[config.mk]
export PLATFORM = ihp-sg13g2
export DESIGN_NAME = mem_access_ctrl
export DESIGN_NICKNAME = d
export VERILOG_FILES = /design/src/rtl/mem_defs_pkg.sv /design/src/rtl/mem_lane_align.sv /design/src/rtl/mem_access_ctrl.sv
export SDC_FILE = /design/constraint.sdc
export NUM_CORES = 1
export LEC_CHECK = 0
export BUFFER_PORTS_ARGS = -buffer_cell sg13g2_buf_2
export CAP_MARGIN = 25
export CORE_ASPECT_RATIO = 0.7
export CORE_MARGIN = 20
export CORE_UTILIZATION = 48
export DETAILED_ROUTE_END_ITERATION = 7
export GPL_ROUTABILITY_DRIVEN = 0
export PLACE_DENSITY_LB_ADDON = 0.15
export SYNTH_ARGS = -nofsm -noshare
export SYNTH_HDL_FRONTEND = slang
export SYNTH_HIERARCHICAL = 1
export SYNTH_SLANG_ARGS = --single-unit
export TNS_END_PERCENT = 10
[constraint.sdc]
create_clock -name clk -period 2.2 [get_ports clk]
set_clock_uncertainty 0.1 [all_clocks]
set_input_delay 0.44 -clock clk [delete_from_list [all_inputs] [get_ports clk]]
set_output_delay 0.44 -clock clk [all_outputs]
set_load 0.02 [all_outputs]
[src/rtl/mem_defs_pkg.sv]
// Shared definitions for the MEM-stage data-memory controller:
// access size encodings, controller state encoding, default park address
// and the alignment rule for loads/stores.
package mem_defs_pkg;

  localparam logic [1:0] SZ_BYTE = 2'b00;
  localparam logic [1:0] SZ_HALF = 2'b01;
  localparam logic [1:0] SZ_WORD = 2'b10;

  localparam logic [31:0] PARK_ADDR_DEF = 32'hFFFF_FFFF;

  typedef enum logic [2:0] {
    IDLE    = 3'd0,
    RD_WAIT = 3'd1,
    MERGE   = 3'd2,
    WR_WAIT = 3'd3,
    DONE    = 3'd4
  } state_e;

  // Bytes are always aligned; halves need addr[0]=0; words (and the
  // illegal size, treated as a word) need addr[1:0]=0.
  function automatic logic is_misaligned(input logic [1:0] size, input logic [1:0] off);
    case (size)
      SZ_BYTE: is_misaligned = 1'b0;
      SZ_HALF: is_misaligned = off[0];
      default: is_misaligned = (off != 2'b00);
    endcase
  endfunction

endpackage

[src/rtl/mem_lane_align.sv]
// Byte-lane steering for the data-memory controller (combinational).
// Extracts and extends a sub-word load from a RAM word, and merges
// right-justified store data into a RAM word for read-modify-write.
module mem_lane_align
  import mem_defs_pkg::*;
(
  input  logic [31:0] word,
  input  logic [31:0] wdata,
  input  logic [1:0]  off,
  input  logic [1:0]  size,
  input  logic        sign,
  output logic [31:0] load_val,
  output logic [31:0] merged
);

  logic [7:0]  byte_sel;
  logic [15:0] half_sel;

  // Little-endian lane selection and zero/sign extension of the load result
  always_comb begin
    case (off)
      2'd0:    byte_sel = word[7:0];
      2'd1:    byte_sel = word[15:8];
      2'd2:    byte_sel = word[23:16];
      default: byte_sel = word[31:24];
    endcase
    half_sel = off[1] ? word[31:16] : word[15:0];
    case (size)
      SZ_BYTE: load_val = sign ? {{24{byte_sel[7]}}, byte_sel} : {24'd0, byte_sel};
      SZ_HALF: load_val = sign ? {{16{half_sel[15]}}, half_sel} : {16'd0, half_sel};
      default: load_val = word;
    endcase
  end

  // Replace only the addressed lane of the old word with the store data
  always_comb begin
    merged = word;
    case (size)
      SZ_BYTE: begin
        case (off)
          2'd0:    merged[7:0]   = wdata[7:0];
          2'd1:    merged[15:8]  = wdata[7:0];
          2'd2:    merged[23:16] = wdata[7:0];
          default: merged[31:24] = wdata[7:0];
        endcase
      end
      SZ_HALF: begin
        if (off[1]) merged[31:16] = wdata[15:0];
        else        merged[15:0]  = wdata[15:0];
      end
      default: merged = wdata;
    endcase
  end

endmodule

[src/rtl/mem_access_ctrl.sv]
// MEM-stage data-memory controller: turns byte/half/word loads and stores
// into word-wide transactions on a multi-cycle RAM, using read-modify-write
// for sub-word stores and stalling the pipeline for the whole access.
// Optional feature macro: MEM_TIMEOUT_EN (bounded RAM waits, mem_bus_err).
module mem_access_ctrl
  import mem_defs_pkg::*;
#(
  parameter int          ADDR_WIDTH     = 5,
  parameter logic [31:0] PARK_ADDR      = PARK_ADDR_DEF,
  parameter int          TIMEOUT_CYCLES = 64
) (
  input  logic        clk,
  input  logic        rst,
  input  logic        mem_req,
  input  logic        mem_we,
  input  logic [1:0]  mem_size,
  input  logic        mem_sign,
  input  logic [31:0] mem_addr,
  input  logic [31:0] mem_wdata,
  output logic [31:0] mem_rdata,
  output logic        mem_stall,
  output logic        mem_align_err,
`ifdef MEM_TIMEOUT_EN
  output logic        mem_bus_err,
`endif
  output logic        ram_cs,
  output logic        ram_we,
  output logic [31:0] ram_addr,
  output logic [31:0] ram_din,
  input  logic [31:0] ram_dout,
  input  logic        ram_stall
);

  // Out-of-range word indices are simply forwarded; the RAM answers them
  // with zero, so ADDR_WIDTH only needs to be a sane value here.
  if (ADDR_WIDTH < 1 || ADDR_WIDTH > 30 || TIMEOUT_CYCLES < 2) begin : g_cfg_check
    $error("mem_access_ctrl: unsupported ADDR_WIDTH or TIMEOUT_CYCLES");
  end

  state_e      state_q, state_d;
  logic [31:0] addr_q, addr_d;
  logic [1:0]  size_q, size_d;
  logic        sign_q, sign_d;
  logic        store_q, store_d;
  logic [31:0] wdata_q, wdata_d;
  logic [31:0] rd_word_q, rd_word_d;
  logic [31:0] wr_word_q, wr_word_d;
  logic [31:0] rdata_q, rdata_d;
  logic        align_err_q, align_err_d;
  logic        first_q, first_d;
  logic        complete;
  logic [31:0] lane_word;
  logic [31:0] load_val;
  logic [31:0] merged;

`ifdef MEM_TIMEOUT_EN
  localparam int WAIT_W = $clog2(TIMEOUT_CYCLES + 1);
  logic [WAIT_W-1:0] wait_cnt_q, wait_cnt_d;
  logic              bus_err_q, bus_err_d;
  logic              timeout_hit;
`endif

  // The same lane logic serves load extraction straight off the RAM and
  // the merge step, which works on the word captured during the read.
  assign lane_word = (state_q == MERGE) ? rd_word_q : ram_dout;

  mem_lane_align u_lane (
    .word     (lane_word),
    .wdata    (wdata_q),
    .off      (addr_q[1:0]),
    .size     (size_q),
    .sign     (sign_q),
    .load_val (load_val),
    .merged   (merged)
  );

  // RAM-side outputs follow the state; the address is parked whenever no
  // access is in flight so a repeat access to the same word restarts the RAM.
  always_comb begin
    ram_cs        = (state_q == RD_WAIT) || (state_q == WR_WAIT);
    ram_we        = (state_q == WR_WAIT);
    ram_addr      = ram_cs ? {2'b00, addr_q[31:2]} : PARK_ADDR;
    ram_din       = wr_word_q;
    mem_rdata     = rdata_q;
    mem_align_err = align_err_q;
    mem_stall     = mem_req && (state_q != DONE);
`ifdef MEM_TIMEOUT_EN
    mem_bus_err   = bus_err_q;
`endif
  end

  // Next-state logic: the RAM's stall is stale in the first cycle of a wait
  // state (it updates on the falling edge), so completion is only accepted
  // from the second cycle on.
  always_comb begin
    state_d     = state_q;
    addr_d      = addr_q;
    size_d      = size_q;
    sign_d      = sign_q;
    store_d     = store_q;
    wdata_d     = wdata_q;
    rd_word_d   = rd_word_q;
    wr_word_d   = wr_word_q;
    rdata_d     = rdata_q;
    align_err_d = 1'b0;
    complete    = !first_q && !ram_stall;
`ifdef MEM_TIMEOUT_EN
    bus_err_d   = 1'b0;
    timeout_hit = (wait_cnt_q == WAIT_W'(TIMEOUT_CYCLES - 1));
`endif
    case (state_q)
      IDLE: begin
        if (mem_req) begin
          addr_d  = mem_addr;
          size_d  = mem_size;
          sign_d  = mem_sign;
          store_d = mem_we;
          wdata_d = mem_wdata;
          if (is_misaligned(mem_size, mem_addr[1:0])) begin
            align_err_d = 1'b1;
            rdata_d     = 32'd0;
            state_d     = DONE;
          end else if (!mem_we || mem_size == SZ_BYTE || mem_size == SZ_HALF) begin
            state_d = RD_WAIT;
          end else begin
            wr_word_d = mem_wdata;
            state_d   = WR_WAIT;
          end
        end
      end
      RD_WAIT: begin
        if (complete) begin
          rd_word_d = ram_dout;
          if (store_q) begin
            state_d = MERGE;
          end else begin
            rdata_d = load_val;
            state_d = DONE;
          end
`ifdef MEM_TIMEOUT_EN
        end else if (timeout_hit) begin
          rdata_d   = 32'd0;
          bus_err_d = 1'b1;
          state_d   = DONE;
`endif
        end
      end
      MERGE: begin
        wr_word_d = merged;
        state_d   = WR_WAIT;
      end
      WR_WAIT: begin
        if (complete) begin
          state_d = DONE;
`ifdef MEM_TIMEOUT_EN
        end else if (timeout_hit) begin
          rdata_d   = 32'd0;
          bus_err_d = 1'b1;
          state_d   = DONE;
`endif
        end
      end
      default: state_d = IDLE;
    endcase
    first_d = (state_d != state_q);
`ifdef MEM_TIMEOUT_EN
    wait_cnt_d = (state_d == state_q && (state_q == RD_WAIT || state_q == WR_WAIT))
                 ? wait_cnt_q + WAIT_W'(1) : '0;
`endif
  end

  // State and datapath registers; reset abandons any access in flight
  always_ff @(posedge clk) begin
    if (rst) begin
      state_q     <= IDLE;
      addr_q      <= 32'd0;
      size_q      <= SZ_BYTE;
      sign_q      <= 1'b0;
      store_q     <= 1'b0;
      wdata_q     <= 32'd0;
      rd_word_q   <= 32'd0;
      wr_word_q   <= 32'd0;
      rdata_q     <= 32'd0;
      align_err_q <= 1'b0;
      first_q     <= 1'b0;
`ifdef MEM_TIMEOUT_EN
      wait_cnt_q  <= '0;
      bus_err_q   <= 1'b0;
`endif
    end else begin
      state_q     <= state_d;
      addr_q      <= addr_d;
      size_q      <= size_d;
      sign_q      <= sign_d;
      store_q     <= store_d;
      wdata_q     <= wdata_d;
      rd_word_q   <= rd_word_d;
      wr_word_q   <= wr_word_d;
      rdata_q     <= rdata_d;
      align_err_q <= align_err_d;
      first_q     <= first_d;
`ifdef MEM_TIMEOUT_EN
      wait_cnt_q  <= wait_cnt_d;
      bus_err_q   <= bus_err_d;
`endif
    end
  end

endmodule

==> Word-level counts from Yosys, hierarchy flattened <==
Cells that the tools add are included.
{ "word_totals": {"ff_bits": 169, "output_inout_bits": 100, "elab_cells": 83} }
{ "classes": {"n_eq_ne": 15, "n_mux": 34, "n_bitwise": 2, "n_reduce_logical": 21} }
{ "ops": {"columns": ["operator", "n"], "rows": [
  ["$mux W32", 11],
  ["$pmux W32 S2", 4],
  ["$mux W16", 3],
  ["$mux W8", 4],
  ["$pmux W8 S3", 1],
  ["$mux W3", 5],
  ["$ne A2 B2 Y1 const B", 6],
  ["$pmux W3 S4", 1],
  ["$eq A2 B1 Y1 const B", 3],
  ["$eq A3 B2 Y1 const B", 2],
  ["$logic_not A2 Y1", 3],
  ["$reduce_bool A2 Y1", 3],
  ["$reduce_or A3 Y1", 2],
  ["$reduce_and A5 Y1", 1],
  ["$reduce_and A2 Y1", 2],
  ["$reduce_and A4 Y1", 1],
  ["$eq A3 B1 Y1 const B", 1],
  ["$logic_not A1 Y1", 3],
  ["$logic_not A3 Y1", 1],
  ["$logic_or A1 B1 Y1", 3],
  ["$mux W1", 3],
  ["$ne A3 B3 Y1", 1],
  ["$ne A3 B3 Y1 const B", 1],
  ["$eq A2 B2 Y1 const B", 1],
  ["other kinds (4)", 6]
]} }

==> Logic depth before layout (Yosys ltp) <==
Gate-level depths: netlist of run 1.
{ "depth": {"word_depth": 8, "ltp_mapped": 15, "depth_no_buf": 9} }

==> Cells and area by module <==
Netlist of run 1, hierarchy kept.
{ "by_module_without_submodules": {"columns": ["mod", "n_inst", "cells_per_inst", "area_each_um2", "seq_area_each_um2"], "rows": [
  ["mem_access_ctrl", 1, 906, 15427.8, 8279.1],
  ["mem_lane_align", 1, 235, 2366.2, 0.0]
]} }

==> Worst setup path after synthesis of run 1 <==
Ideal clock, no wire load.
{ "synth_timing": {"path_type": "register to register", "start": "reg state_q[1]", "end": "reg rdata_q[29], in the netlist mem_rdata[29]", "setup_time_ns": 0.118, "arrival_ns": 1.583, "required_ns": 1.982, "slack_ns": 0.399, "stages_incl_launch_ff": 15, "synth_period_minus_slack_ns": 1.801, "cell_sequence": "dfrbpq_1 -> nor2b_1 -> nand2b_1 -> buf_2 -> buf_4 -> buf_4 -> mux2_1 -> mux2_1 -> mux2_1 -> nand3_1 -> buf_8 -> buf_8 -> o21ai_1 -> and2_1 -> mux2_1"} }
{ "synth_between": {"elab_chain_cells": 8, "word_cells_on_any_way": 18} }
{ "synth_lines": {"columns": ["element", "line_no", "rtl"], "rows": [
  ["start: declaration", "mem_access_ctrl.sv:40", "state_e state_q, state_d;"],
  ["start signal: assignment", "mem_access_ctrl.sv:191", "state_q <= state_d;"],
  ["$eq A3 B2 Y1", "mem_access_ctrl.sv:65", "assign lane_word = (state_q == MERGE) ? rd_word_q : ram_dout;"],
  ["$mux W32", "mem_access_ctrl.sv:65", null],
  ["net lane_word[23]", "mem_access_ctrl.sv:52", "logic [31:0] lane_word;"],
  ["$pmux W8 S3", "mem_lane_align.sv:21", "case (off)"],
  ["$mux W32", "mem_lane_align.sv:29", "SZ_BYTE: load_val = sign ? {{24{byte_sel[7]}}, byte_sel} : {24'd0, byte_sel};"],
  ["$pmux W32 S2", "mem_lane_align.sv:28", "case (size)"],
  ["net load_val[29]", "mem_access_ctrl.sv:53", "logic [31:0] load_val;"],
  ["$mux W32", "mem_access_ctrl.sv:134", "if (store_q) begin"],
  ["$mux W32", "mem_access_ctrl.sv:132", "if (complete) begin"],
  ["$pmux W32 S2", "mem_access_ctrl.sv:111", "case (state_q)"],
  ["end signal: assignment", "mem_access_ctrl.sv:199", "rdata_q <= rdata_d;"],
  ["end: declaration", "mem_access_ctrl.sv:48", "logic [31:0] rdata_q, rdata_d;"]
]} }
The timed path passes the listed nets, and every way through them passes these cells. The select of a mux whose other input is x is not followed.
A chain may end at the register's enable or synchronous reset.

==> Worst setup path after layout of run 1 <==
{ "layout_timing": {"start": "reg state_q[1]", "end": "reg rdata_q[1], in the netlist mem_rdata[1]"} }
The elaborated chain is that of the path after synthesis.

==> results.cfg, run 1 <==
[detailed_routing]
wl_per_cell_um = 27.5
vias = 8944
drt_iter0_markers = 469
ant_nets = 0
first_pass_iters = 5
viasPerCell = 5.54
totalWireLength_um = 44400
route.detailed.drc = 0

[sta]
finalSetupViolCount = 0
fin_tns_setup_ns = 0
fin_crit_sh_pct = 95.2
finalHoldViolCount = 0
setup_slack_ns = 0.105
max_slew.worst_pin.slew_ns = 0.365
max_freq_mhz = 477
drv_slew = 0
grt_setup_unrepaired = no
period_needed_ns = 2.09
slew-limit-headroom_pct = 85.4
drv_fanout = 1

[synth]
ys_ff_latch = 169
ys_top_cells_by_area = dfrbpq_1 47%, mux2_1 12%, nand2_1 10%, a21oi_1 7.2%, o21ai_1 3.6%
synth_area_leader_cell = dfrbpq_1
syn_area_per_cell_um2 = 15.6
ys_seq_area_share_pct = 46.5
yosysWarnings = 4
synth_area_um2 = 17800
synth_cells = 1141
yosysTopAreaCellShare_pct = 46.5
ys.flop_type = dfrbpq_1
synth_cell_type_count = 35

[pwr]
p_int_mw = 6.91
peakVddDrop_uv = 13000
comb_power_share_pct = 11.4
swShare_pct = 19.7
switching_power_mw = 1.69
pwr-share-seq_pct = 51.3
finalPower_mw = 8.61
clockPowerShare_pct = 37.3
power_density_nw_per_um2 = 384
p_leak_nw = 948

[layout]
num-fill-cells = 1902
stdcell_count = 1614
syn2layout_area_growth_pct = 25.8
nets = 1711
antenna-diode-count = 0
final_layout_size_suffix_gt1_share_pct = 17.1
finalInstanceArea_um2 = 22400

[global_route]
gr-usage-all-layers_pct = 10.8
antenna_found_initial = 0
grt_max_degree = 17
grt_pass1_vias = 9557
grt_overflow_total = 0
grt_pass1_wl_um = 66800

[min_path]
hold_class = input pin to register
min_from = mem_addr[6]

[placed_design]
numPlacedInstances = 1554
dpl_worst_slack_ns = 0.113
dpl_cell_area_um2 = 20800
dp_hpwl_um = 36300
port_buffers = 203

[setup_path]
critPathLaunch = state_q[1]
cp_max_fo = 8
arrival_ns = 2.27
regToRegStartpoint = state_q[1]
ff2ff_setup_slack_ns = 0.11
slowest_delay_ns = 0.24
cp_slowest_cell = dfrbpq_1
cp_data_required_time_ns = 2.37
cp_cell_sequence = nor2b_1 -> nand2b_1 -> buf_4 -> buf_1 -> buf_1 -> mux2_1 -> nor2b_1 -> a22oi_1 -> or3_1 -> nand3_1 -> and2_1 -> mux2_1
critPathKind = register to register
startpoint_type = register
endpoint_kind = register

[floorplanning]
core-area_um2 = 35600
io_pins = 204
die_w_um = 270
rows = 41
nWellTaps = 0
die_h_um = 201
start_util_pct = 49.9
dieArea_um2 = 54300

[job]
maxCapViolCount = 0

[cts]
clkSlewWorstSetupHoldPaths_ns = 0.03
clock_latency_ns = 0.38
cts-root-buf = buf_8
cts_sinks = 169
clock_path_buffers = 3
cts_tree = done
cts_buffers = 49
cts_hold_buf = 0
h-tree-depth = 5

[run_status]
violations = fanout limit
status = finished with violations
## layer usage
| metal | global-route usage (%) | share of wire (%) | up-vias | wire (um) |
|---|---|---|---|---|
| Metal1 | - | - | 4663 | - |
| Metal5 | 0.297 | 0.86 | - | 380 |
| Metal4 | 0.335 | 2.9 | 15 | 1290 |
| Metal2 | 24.9 | 49 | 4039 | 21600 |
| Metal3 | 18.4 | 48 | 227 | 21100 |
## Yosys cell counts (2+ instances only)
library cell  count
nor2b_1          50
nor2_2            3
and3_1            3
nand3_1           3
nor2b_2           3
and2_1           38
nand3b_1          5
buf_8             7
a21o_1            7
nand2b_1         34
dfrbpq_1        169
buf_2            25
buf_16            4
mux2_1          118
nor2_1            5
nor3_2            3
buf_4            11
a21oi_1         141
buf_1            44
nand4_1           2
inv_1            93
nand2_1         247
a22oi_1          43
o21ai_1          71
inv_2             2
## flip-flops by register name, indices dropped and copies added, names as in the netlist, 2 cells and up
signal     count
mem_rdata     32
rd_word_q     32
ram_din       32
addr_q        32
size_q         2
state_q        3
wdata_q       32
## cells in the final DEF, fill, tap and decap left out, drive strengths merged
| master | instances |
|---|---|
| inv | 105 |
| or3 | 1 |
| nand3 | 3 |
| a22oi | 43 |
| nor4 | 1 |
| nand2 | 248 |
| a21oi | 142 |
| buf | 387 |
| o21ai | 71 |
| nand2b | 35 |
| nand3b | 5 |
| nor2b | 53 |
| and4 | 1 |
| dfrbpq | 169 |
| and3 | 3 |
| a21o | 7 |
| or2 | 2 |
| nor2 | 8 |
| tiehi | 169 |
| nand4 | 2 |
| nor3 | 3 |
| and2 | 38 |
| mux2 | 118 |
## worst max-delay path: cells and delay by family (launching register included)
family,cells,cell delay (ns)
DFF,1,0.24
AOI/OAI and AO/OA,1,0.09
muxes,2,0.32
buffers and inverters,3,0.50
and+or+nand+nor,6,0.74
## metrics by stage
| stage | hold WS, ns | utilization, % |
|---|---|---|
| floorplan | 0.175 | - |
| global placement | 0.184 | 58.4 |
| detailed placement | 0.188 | 58.4 |
| CTS | 0.100 | 62.7 |
| global route | 0.0653 | 62.8 |
| finish | 0.125 | 62.8 |
## what timing repair did
item | in CTS | in global routing
setup buffers | 0 | 2
endpoints found under the setup margin | 0 | 13
resized for setup | 0 | 2
## logic make-up (layout without fill, tap and decap cells)
group	count (synthesis)	count (layout)	share of synthesized area, %
other	1	169	0.0408
buffers and inverters	187	492	8.90
AO/OA/AOI/OAI	263	263	14.0
AND/OR/NAND/NOR	403	403	18.5
multiplexers	118	118	12.0
flip-flops	169	169	46.5
## worst paths after layout
| kind | to | depth (start not counted) |
|---|---|---|
| setup / recovery | mem_rdata[1] | 12 |
| hold / removal | addr_q[6] | 3 |
| hold reg to reg | addr_q[29] | 2 |
| setup reg to reg | mem_rdata[1] | 12 |
## final cells by class
cell class,instances,area [um^2],area share (%)
Inverter,96,532,2.38
Tie cell,169,1230,5.48
Clock inverter,9,49.0,0.219
Sequential cell,169,8280,37.0
Multi-Input combinational cell,784,7930,35.4
Clock buffer,49,1500,6.72
Timing Repair Buffer,338,2870,12.8
## power groups by stage
| stage | combinational [mW] | clock (mW) | sequential (mW) |
|---|---|---|---|
| after global routing | 1.08 | 3.38 | 4.42 |
| after floorplan | 0.661 | 0 | 4.44 |
| after CTS | 0.972 | 3.23 | 4.41 |
| final | 0.984 | 3.21 | 4.41 |
| after global placement | 0.959 | 0 | 4.44 |
| after detailed placement | 0.966 | 0 | 4.45 |
(Power assumes the default switching activity.)
==> run 2, diff against run 1 <==
clock period = 1.8 ns   (was 2.2 ns; I/O delays follow)
==> run 2 against run 1 <==
The run still ends with fanout limit unresolved; die area unchanged; final cell count up 0.12%; global-route usage is 0.16 points lower.
==> results.cfg, run 2 (synthesized netlist as in run 1, its figures left out) <==
[detailed_routing]
wl_metal2_um = 21500
drt_iter0_markers = 395
route.detailed.drc = 0
vias = 8744
first_pass_iters = 5
ant_nets = 0
wl_metal3_um = 20500
wl_per_cell_um = 26.9
wl_metal4_um = 1360
viasPerCell = 5.41
totalWireLength_um = 43500

[layout]
multi_input_area_um2 = 7940
post-route-util_pct = 63.3
antenna-diode-count = 0
layout_commonest_cell = nand2_1
mostFrequentLayoutCells = 247 x nand2_1, 221 x buf_2, 169 x dfrbpq_1, 169 x tiehi, 141 x a21oi_1
num-fill-cells = 1912
final_layout_size_suffix_gt1_share_pct = 18.9
seqCellArea_um2 = 8280
nets = 1713
syn2layout_area_growth_pct = 26.8

[global_route]
grt_max_degree = 17
gr-usage-all-layers_pct = 10.6
grt_overflow_total = 0
antenna_found_initial = 0
grt_pass1_wl_um = 65900
grt_pass1_vias = 9404

[cts]
clkSlewWorstSetupHoldPaths_ns = 0.03
cts_sinks = 169
h-tree-depth = 5
clock_path_buffers = 3
cts_tree = done
cts_buffers = 49
cts-root-buf = buf_8
cts_hold_buf = 0
clock_latency_ns = 0.37

[sta]
drv_fanout = 1
max_freq_mhz = 582
fin_tns_setup_ns = 0
finalSetupViolCount = 0
hold-worst-slack_ns = 0.0582
drv_slew = 0
slew-limit-headroom_pct = 86.9
grt_setup_unrepaired = yes
period_needed_ns = 1.72
max_slew.worst_pin.slew_ns = 0.327
fin_crit_sh_pct = 95.4
finalHoldViolCount = 0

[floorplanning]
core-area_um2 = 35600
die_w_um = 270
io_pins = 204
rows = 41
dieArea_um2 = 54300
die_h_um = 201
nWellTaps = 0
start_util_pct = 49.9

[pwr]
power_density_nw_per_um2 = 466
peakVddDrop_uv = 30600
p_leak_nw = 941
finalPower_mw = 10.5

[setup_path]
r2r_end = mem_rdata[2]
critPathKind = register to register
arrival_ns = 1.87
endpoint_kind = register
startpoint_type = register
r2r_cells = 11
cp_max_fo = 8
regToRegStartpoint = state_q[1]
cp_data_required_time_ns = 1.95
ff2ff_setup_slack_ns = 0.08

[job]
maxCapViolCount = 0

[min_path]
min_to = addr_q[24]
hold_class = input pin to register
min_from = mem_addr[24]
whs_path_depth = 3

[run_status]
violations = fanout limit
status = finished with violations

[placed_design]
dp_hpwl_um = 35600
port_buffers = 203
## run 2: worst max-delay path: stages, from the launching register on
cell,delay [ns]
dfrbpq_1,0.17
nor2b_2,0.12
nand2b_1,0.11
buf_8,0.11
buf_1,0.11
mux2_1,0.24
nor2b_2,0.18
nand3b_1,0.11
o21ai_1,0.06
a22oi_1,0.09
and2_1,0.11
mux2_1,0.09
## run 2: worst max-delay path by stage
stage	from	to	cells after the start
floorplan	state_q[1]	mem_rdata[29]	14
global placement	state_q[1]	mem_rdata[21]	11
detailed placement	state_q[1]	mem_rdata[27]	11
CTS	state_q[0]	ram_addr[0]	6
global route	state_q[1]	mem_rdata[27]	11
finish	state_q[1]	mem_rdata[2]	11
## run 2: power breakdown
| part | internal (mW) | switching, mW | total [mW] |
|---|---|---|---|
| clock network | 2.65 | 1.26 | 3.91 |
| logic | 0.507 | 0.716 | 1.22 |
| registers | 5.31 | 0.0769 | 5.39 |
| total | 8.47 | 2.05 | 10.5 |
## run 2: final cells by class
cell class	instances	area share [%]
flip-flops and latches	169	36.7
tie cells	169	5.44
clock buffers	49	6.67
multi-input cells	784	35.2
repair buffers	340	13.4
inverters	96	2.36
clock inverters	9	0.217
## run 2: per-layer routing
layer / global-route usage, % / vias up / share of wire [%]
Metal1: - / 4661 / -
Metal2: 25.0 / 3876 / 49
Metal3: 18.2 / 203 / 47
Metal4: 0.155 / 4 / 3.1
Metal5: 0 / - / 0.099
## run 2: repair_timing
action,in CTS,in global routing
setup buffers,0,1
setup endpoints to repair,22,56
resized for setup,4,14
## run 2: through the flow
step	worst slack, ns	cell area, um^2	std cells
floorplan	0.0212	19000	1309
global placement	0.118	20900	1556
detailed placement	0.0253	20900	1557
CTS	0.00522	22500	1615
global route	-0.0159	22600	1616
finish	0.0831	22600	1616
==> run 3, diff against run 2 <==
REMOVE_ABC_BUFFERS = 1   (was default)
SKIP_LAST_GASP = 1   (was default)
SLEW_MARGIN = 20   (was default)
==> run 3 against run 2 <==
The flow still finishes with violations (fanout limit); critical path depth is the same; core utilization grew 0.26 points; global-route usage shrank 0.11 points; wire length shrank 0.87%; fmax grew 0.69%; sequential power is essentially flat; combinational power is essentially flat; highest routed layer unchanged; via count grew 0.15%.
==> results.cfg, run 3 (synthesized netlist as in run 1, its figures left out) <==
[global_route]
grt_pass1_wl_um = 65900
grt_max_degree = 17
gr-usage-all-layers_pct = 10.5
grt_pass1_vias = 9266
grt_overflow_total = 0
antenna_found_initial = 0

[layout]
mostFrequentLayoutCells = 247 x nand2_1, 224 x buf_2, 169 x dfrbpq_1, 169 x tiehi, 141 x a21oi_1
layout_commonest_cell = nand2_1
nets = 1726
seqCellArea_um2 = 8280
syn2layout_area_growth_pct = 27.3
antenna-diode-count = 0
stdcell_count = 1629
multi_input_area_um2 = 7930
num-fill-cells = 1921
final_layout_size_suffix_gt1_share_pct = 18.8

[sta]
grt_setup_unrepaired = yes
drv_fanout = 1
fin_tns_setup_ns = 0
max_freq_mhz = 586
period_needed_ns = 1.71
max_slew.worst_pin.slew_ns = 0.299
finalHoldViolCount = 0
hold-worst-slack_ns = 0.0589
fin_crit_sh_pct = 94.7
finalSetupViolCount = 0
drv_slew = 0
slew-limit-headroom_pct = 88.1

[job]
maxCapViolCount = 0

[floorplanning]
core-area_um2 = 35600
rows = 41
die_h_um = 201
io_pins = 204
dieArea_um2 = 54300
die_w_um = 270
start_util_pct = 49.9
nWellTaps = 0

[cts]
cts_buffers = 49
h-tree-depth = 5
cts_tree = done
cts_sinks = 169
clock_latency_ns = 0.37
cts-root-buf = buf_8
clock_path_buffers = 3
clkSlewWorstSetupHoldPaths_ns = 0.03
cts_hold_buf = 0

[placed_design]
dp_hpwl_um = 35000
port_buffers = 203
numPlacedInstances = 1567

[min_path]
hold_class = input pin to register

[run_status]
status = finished with violations
violations = fanout limit

[pwr]
pwr-share-seq_pct = 51.1
switching_power_mw = 2.05
swShare_pct = 19.5
clockPowerShare_pct = 37.2
p_leak_nw = 931
peakVddDrop_uv = 16600
p_int_mw = 8.48
power_density_nw_per_um2 = 465
comb_power_share_pct = 11.7

[setup_path]
ff2ff_setup_slack_ns = 0.09
r2r_end = mem_rdata[0]
critPathLaunch = state_q[1]
startpoint_type = register
endpoint_kind = register
cp_data_required_time_ns = 1.95
r2r_cells = 11
cp_max_fo = 7
arrival_ns = 1.86
endpoint = mem_rdata[0]
regToRegStartpoint = state_q[1]
critPathKind = register to register

[detailed_routing]
ant_nets = 0
route.detailed.drc = 0
vias = 8757
viasPerCell = 5.38
totalWireLength_um = 43100
first_pass_iters = 4
wl_per_cell_um = 26.4
drt_iter0_markers = 429
-- run 3: changes by cell type in the layout (fill, tap and decap cells not counted) --
cell | previous run | this run
buf_1 | 107 | 114
buf_4 | 4 | 9
buf_2 | 221 | 224
buf_8 | 41 | 39
mux2_1 | 114 | 116
mux2_2 | 4 | 2
nor2b_1 | 47 | 49
nor2b_2 | 6 | 4
-- run 3: layer usage --
metal,up-vias,share of wire (%),GRT usage [%],wire [um]
Metal2,3928,52,25.5,22500
Metal4,4,1.8,0,769
Metal1,4685,-,-,-
Metal5,-,0.021,0,9
Metal3,140,46,17.5,19800
-- run 3: worst max-delay path, cell delays in order, from the launching register on --
cell	delay (ns)
dfrbpq_1	0.18
nor2b_2	0.12
nand2b_1	0.10
buf_2	0.14
buf_2	0.13
mux2_1	0.15
nor2b_1	0.09
nand3b_1	0.20
o21ai_1	0.09
a22oi_1	0.09
and2_1	0.10
mux2_1	0.10
-- run 3: through the flow --
stage	util, %	setup WS, ns	power (mW)	area (um^2)
after floorplan	-	-1.59	6.13	18000
after global placement	59.0	0.0605	6.62	21000
after detailed placement	59.0	-0.00853	6.64	21000
after CTS	63.5	-0.0616	10.5	22600
after global routing	63.6	-0.0206	10.9	22700
final	63.6	0.0949	10.5	22700
-- run 3: area by class of cell --
cell class,count,area share [%]
sequential,169,36.5
multi-input combinational,784,35.0
clock buffer,49,6.64
timing repair buffer,353,13.8
tie,169,5.41
clock inverter,9,0.216
inverter,96,2.35
-- run 3: how the worst min path moves through the flow --
stage                 endpoint  slack (ns)  cells after the start         start
finish              addr_q[25]        0.06                      3  mem_addr[25]
global route        addr_q[19]        0.03                      3  mem_addr[19]
CTS                 addr_q[16]        0.03                      3  mem_addr[16]
detailed placement  addr_q[16]        0.19                      2    addr_q[16]
global placement     addr_q[6]        0.18                      2     addr_q[6]
floorplan           addr_q[10]        0.17                      2    addr_q[10]
-- run 3: repair_timing --
| action | CTS | global route |
|---|---|---|
| setup buffers | 3 | 1 |
| resized for setup | 0 | 11 |
| setup endpoints to repair | 39 | 42 |
| pin swaps | 0 | 0 |
-- run 3: power groups by stage --
stage | registers [mW] | logic, mW | clock network [mW]
global placement | 5.42 | 1.19 | 0
finish | 5.39 | 1.23 | 3.92
floorplan | 5.44 | 0.687 | 0
CTS | 5.39 | 1.22 | 3.94
global route | 5.40 | 1.36 | 4.12
detailed placement | 5.43 | 1.21 | 0
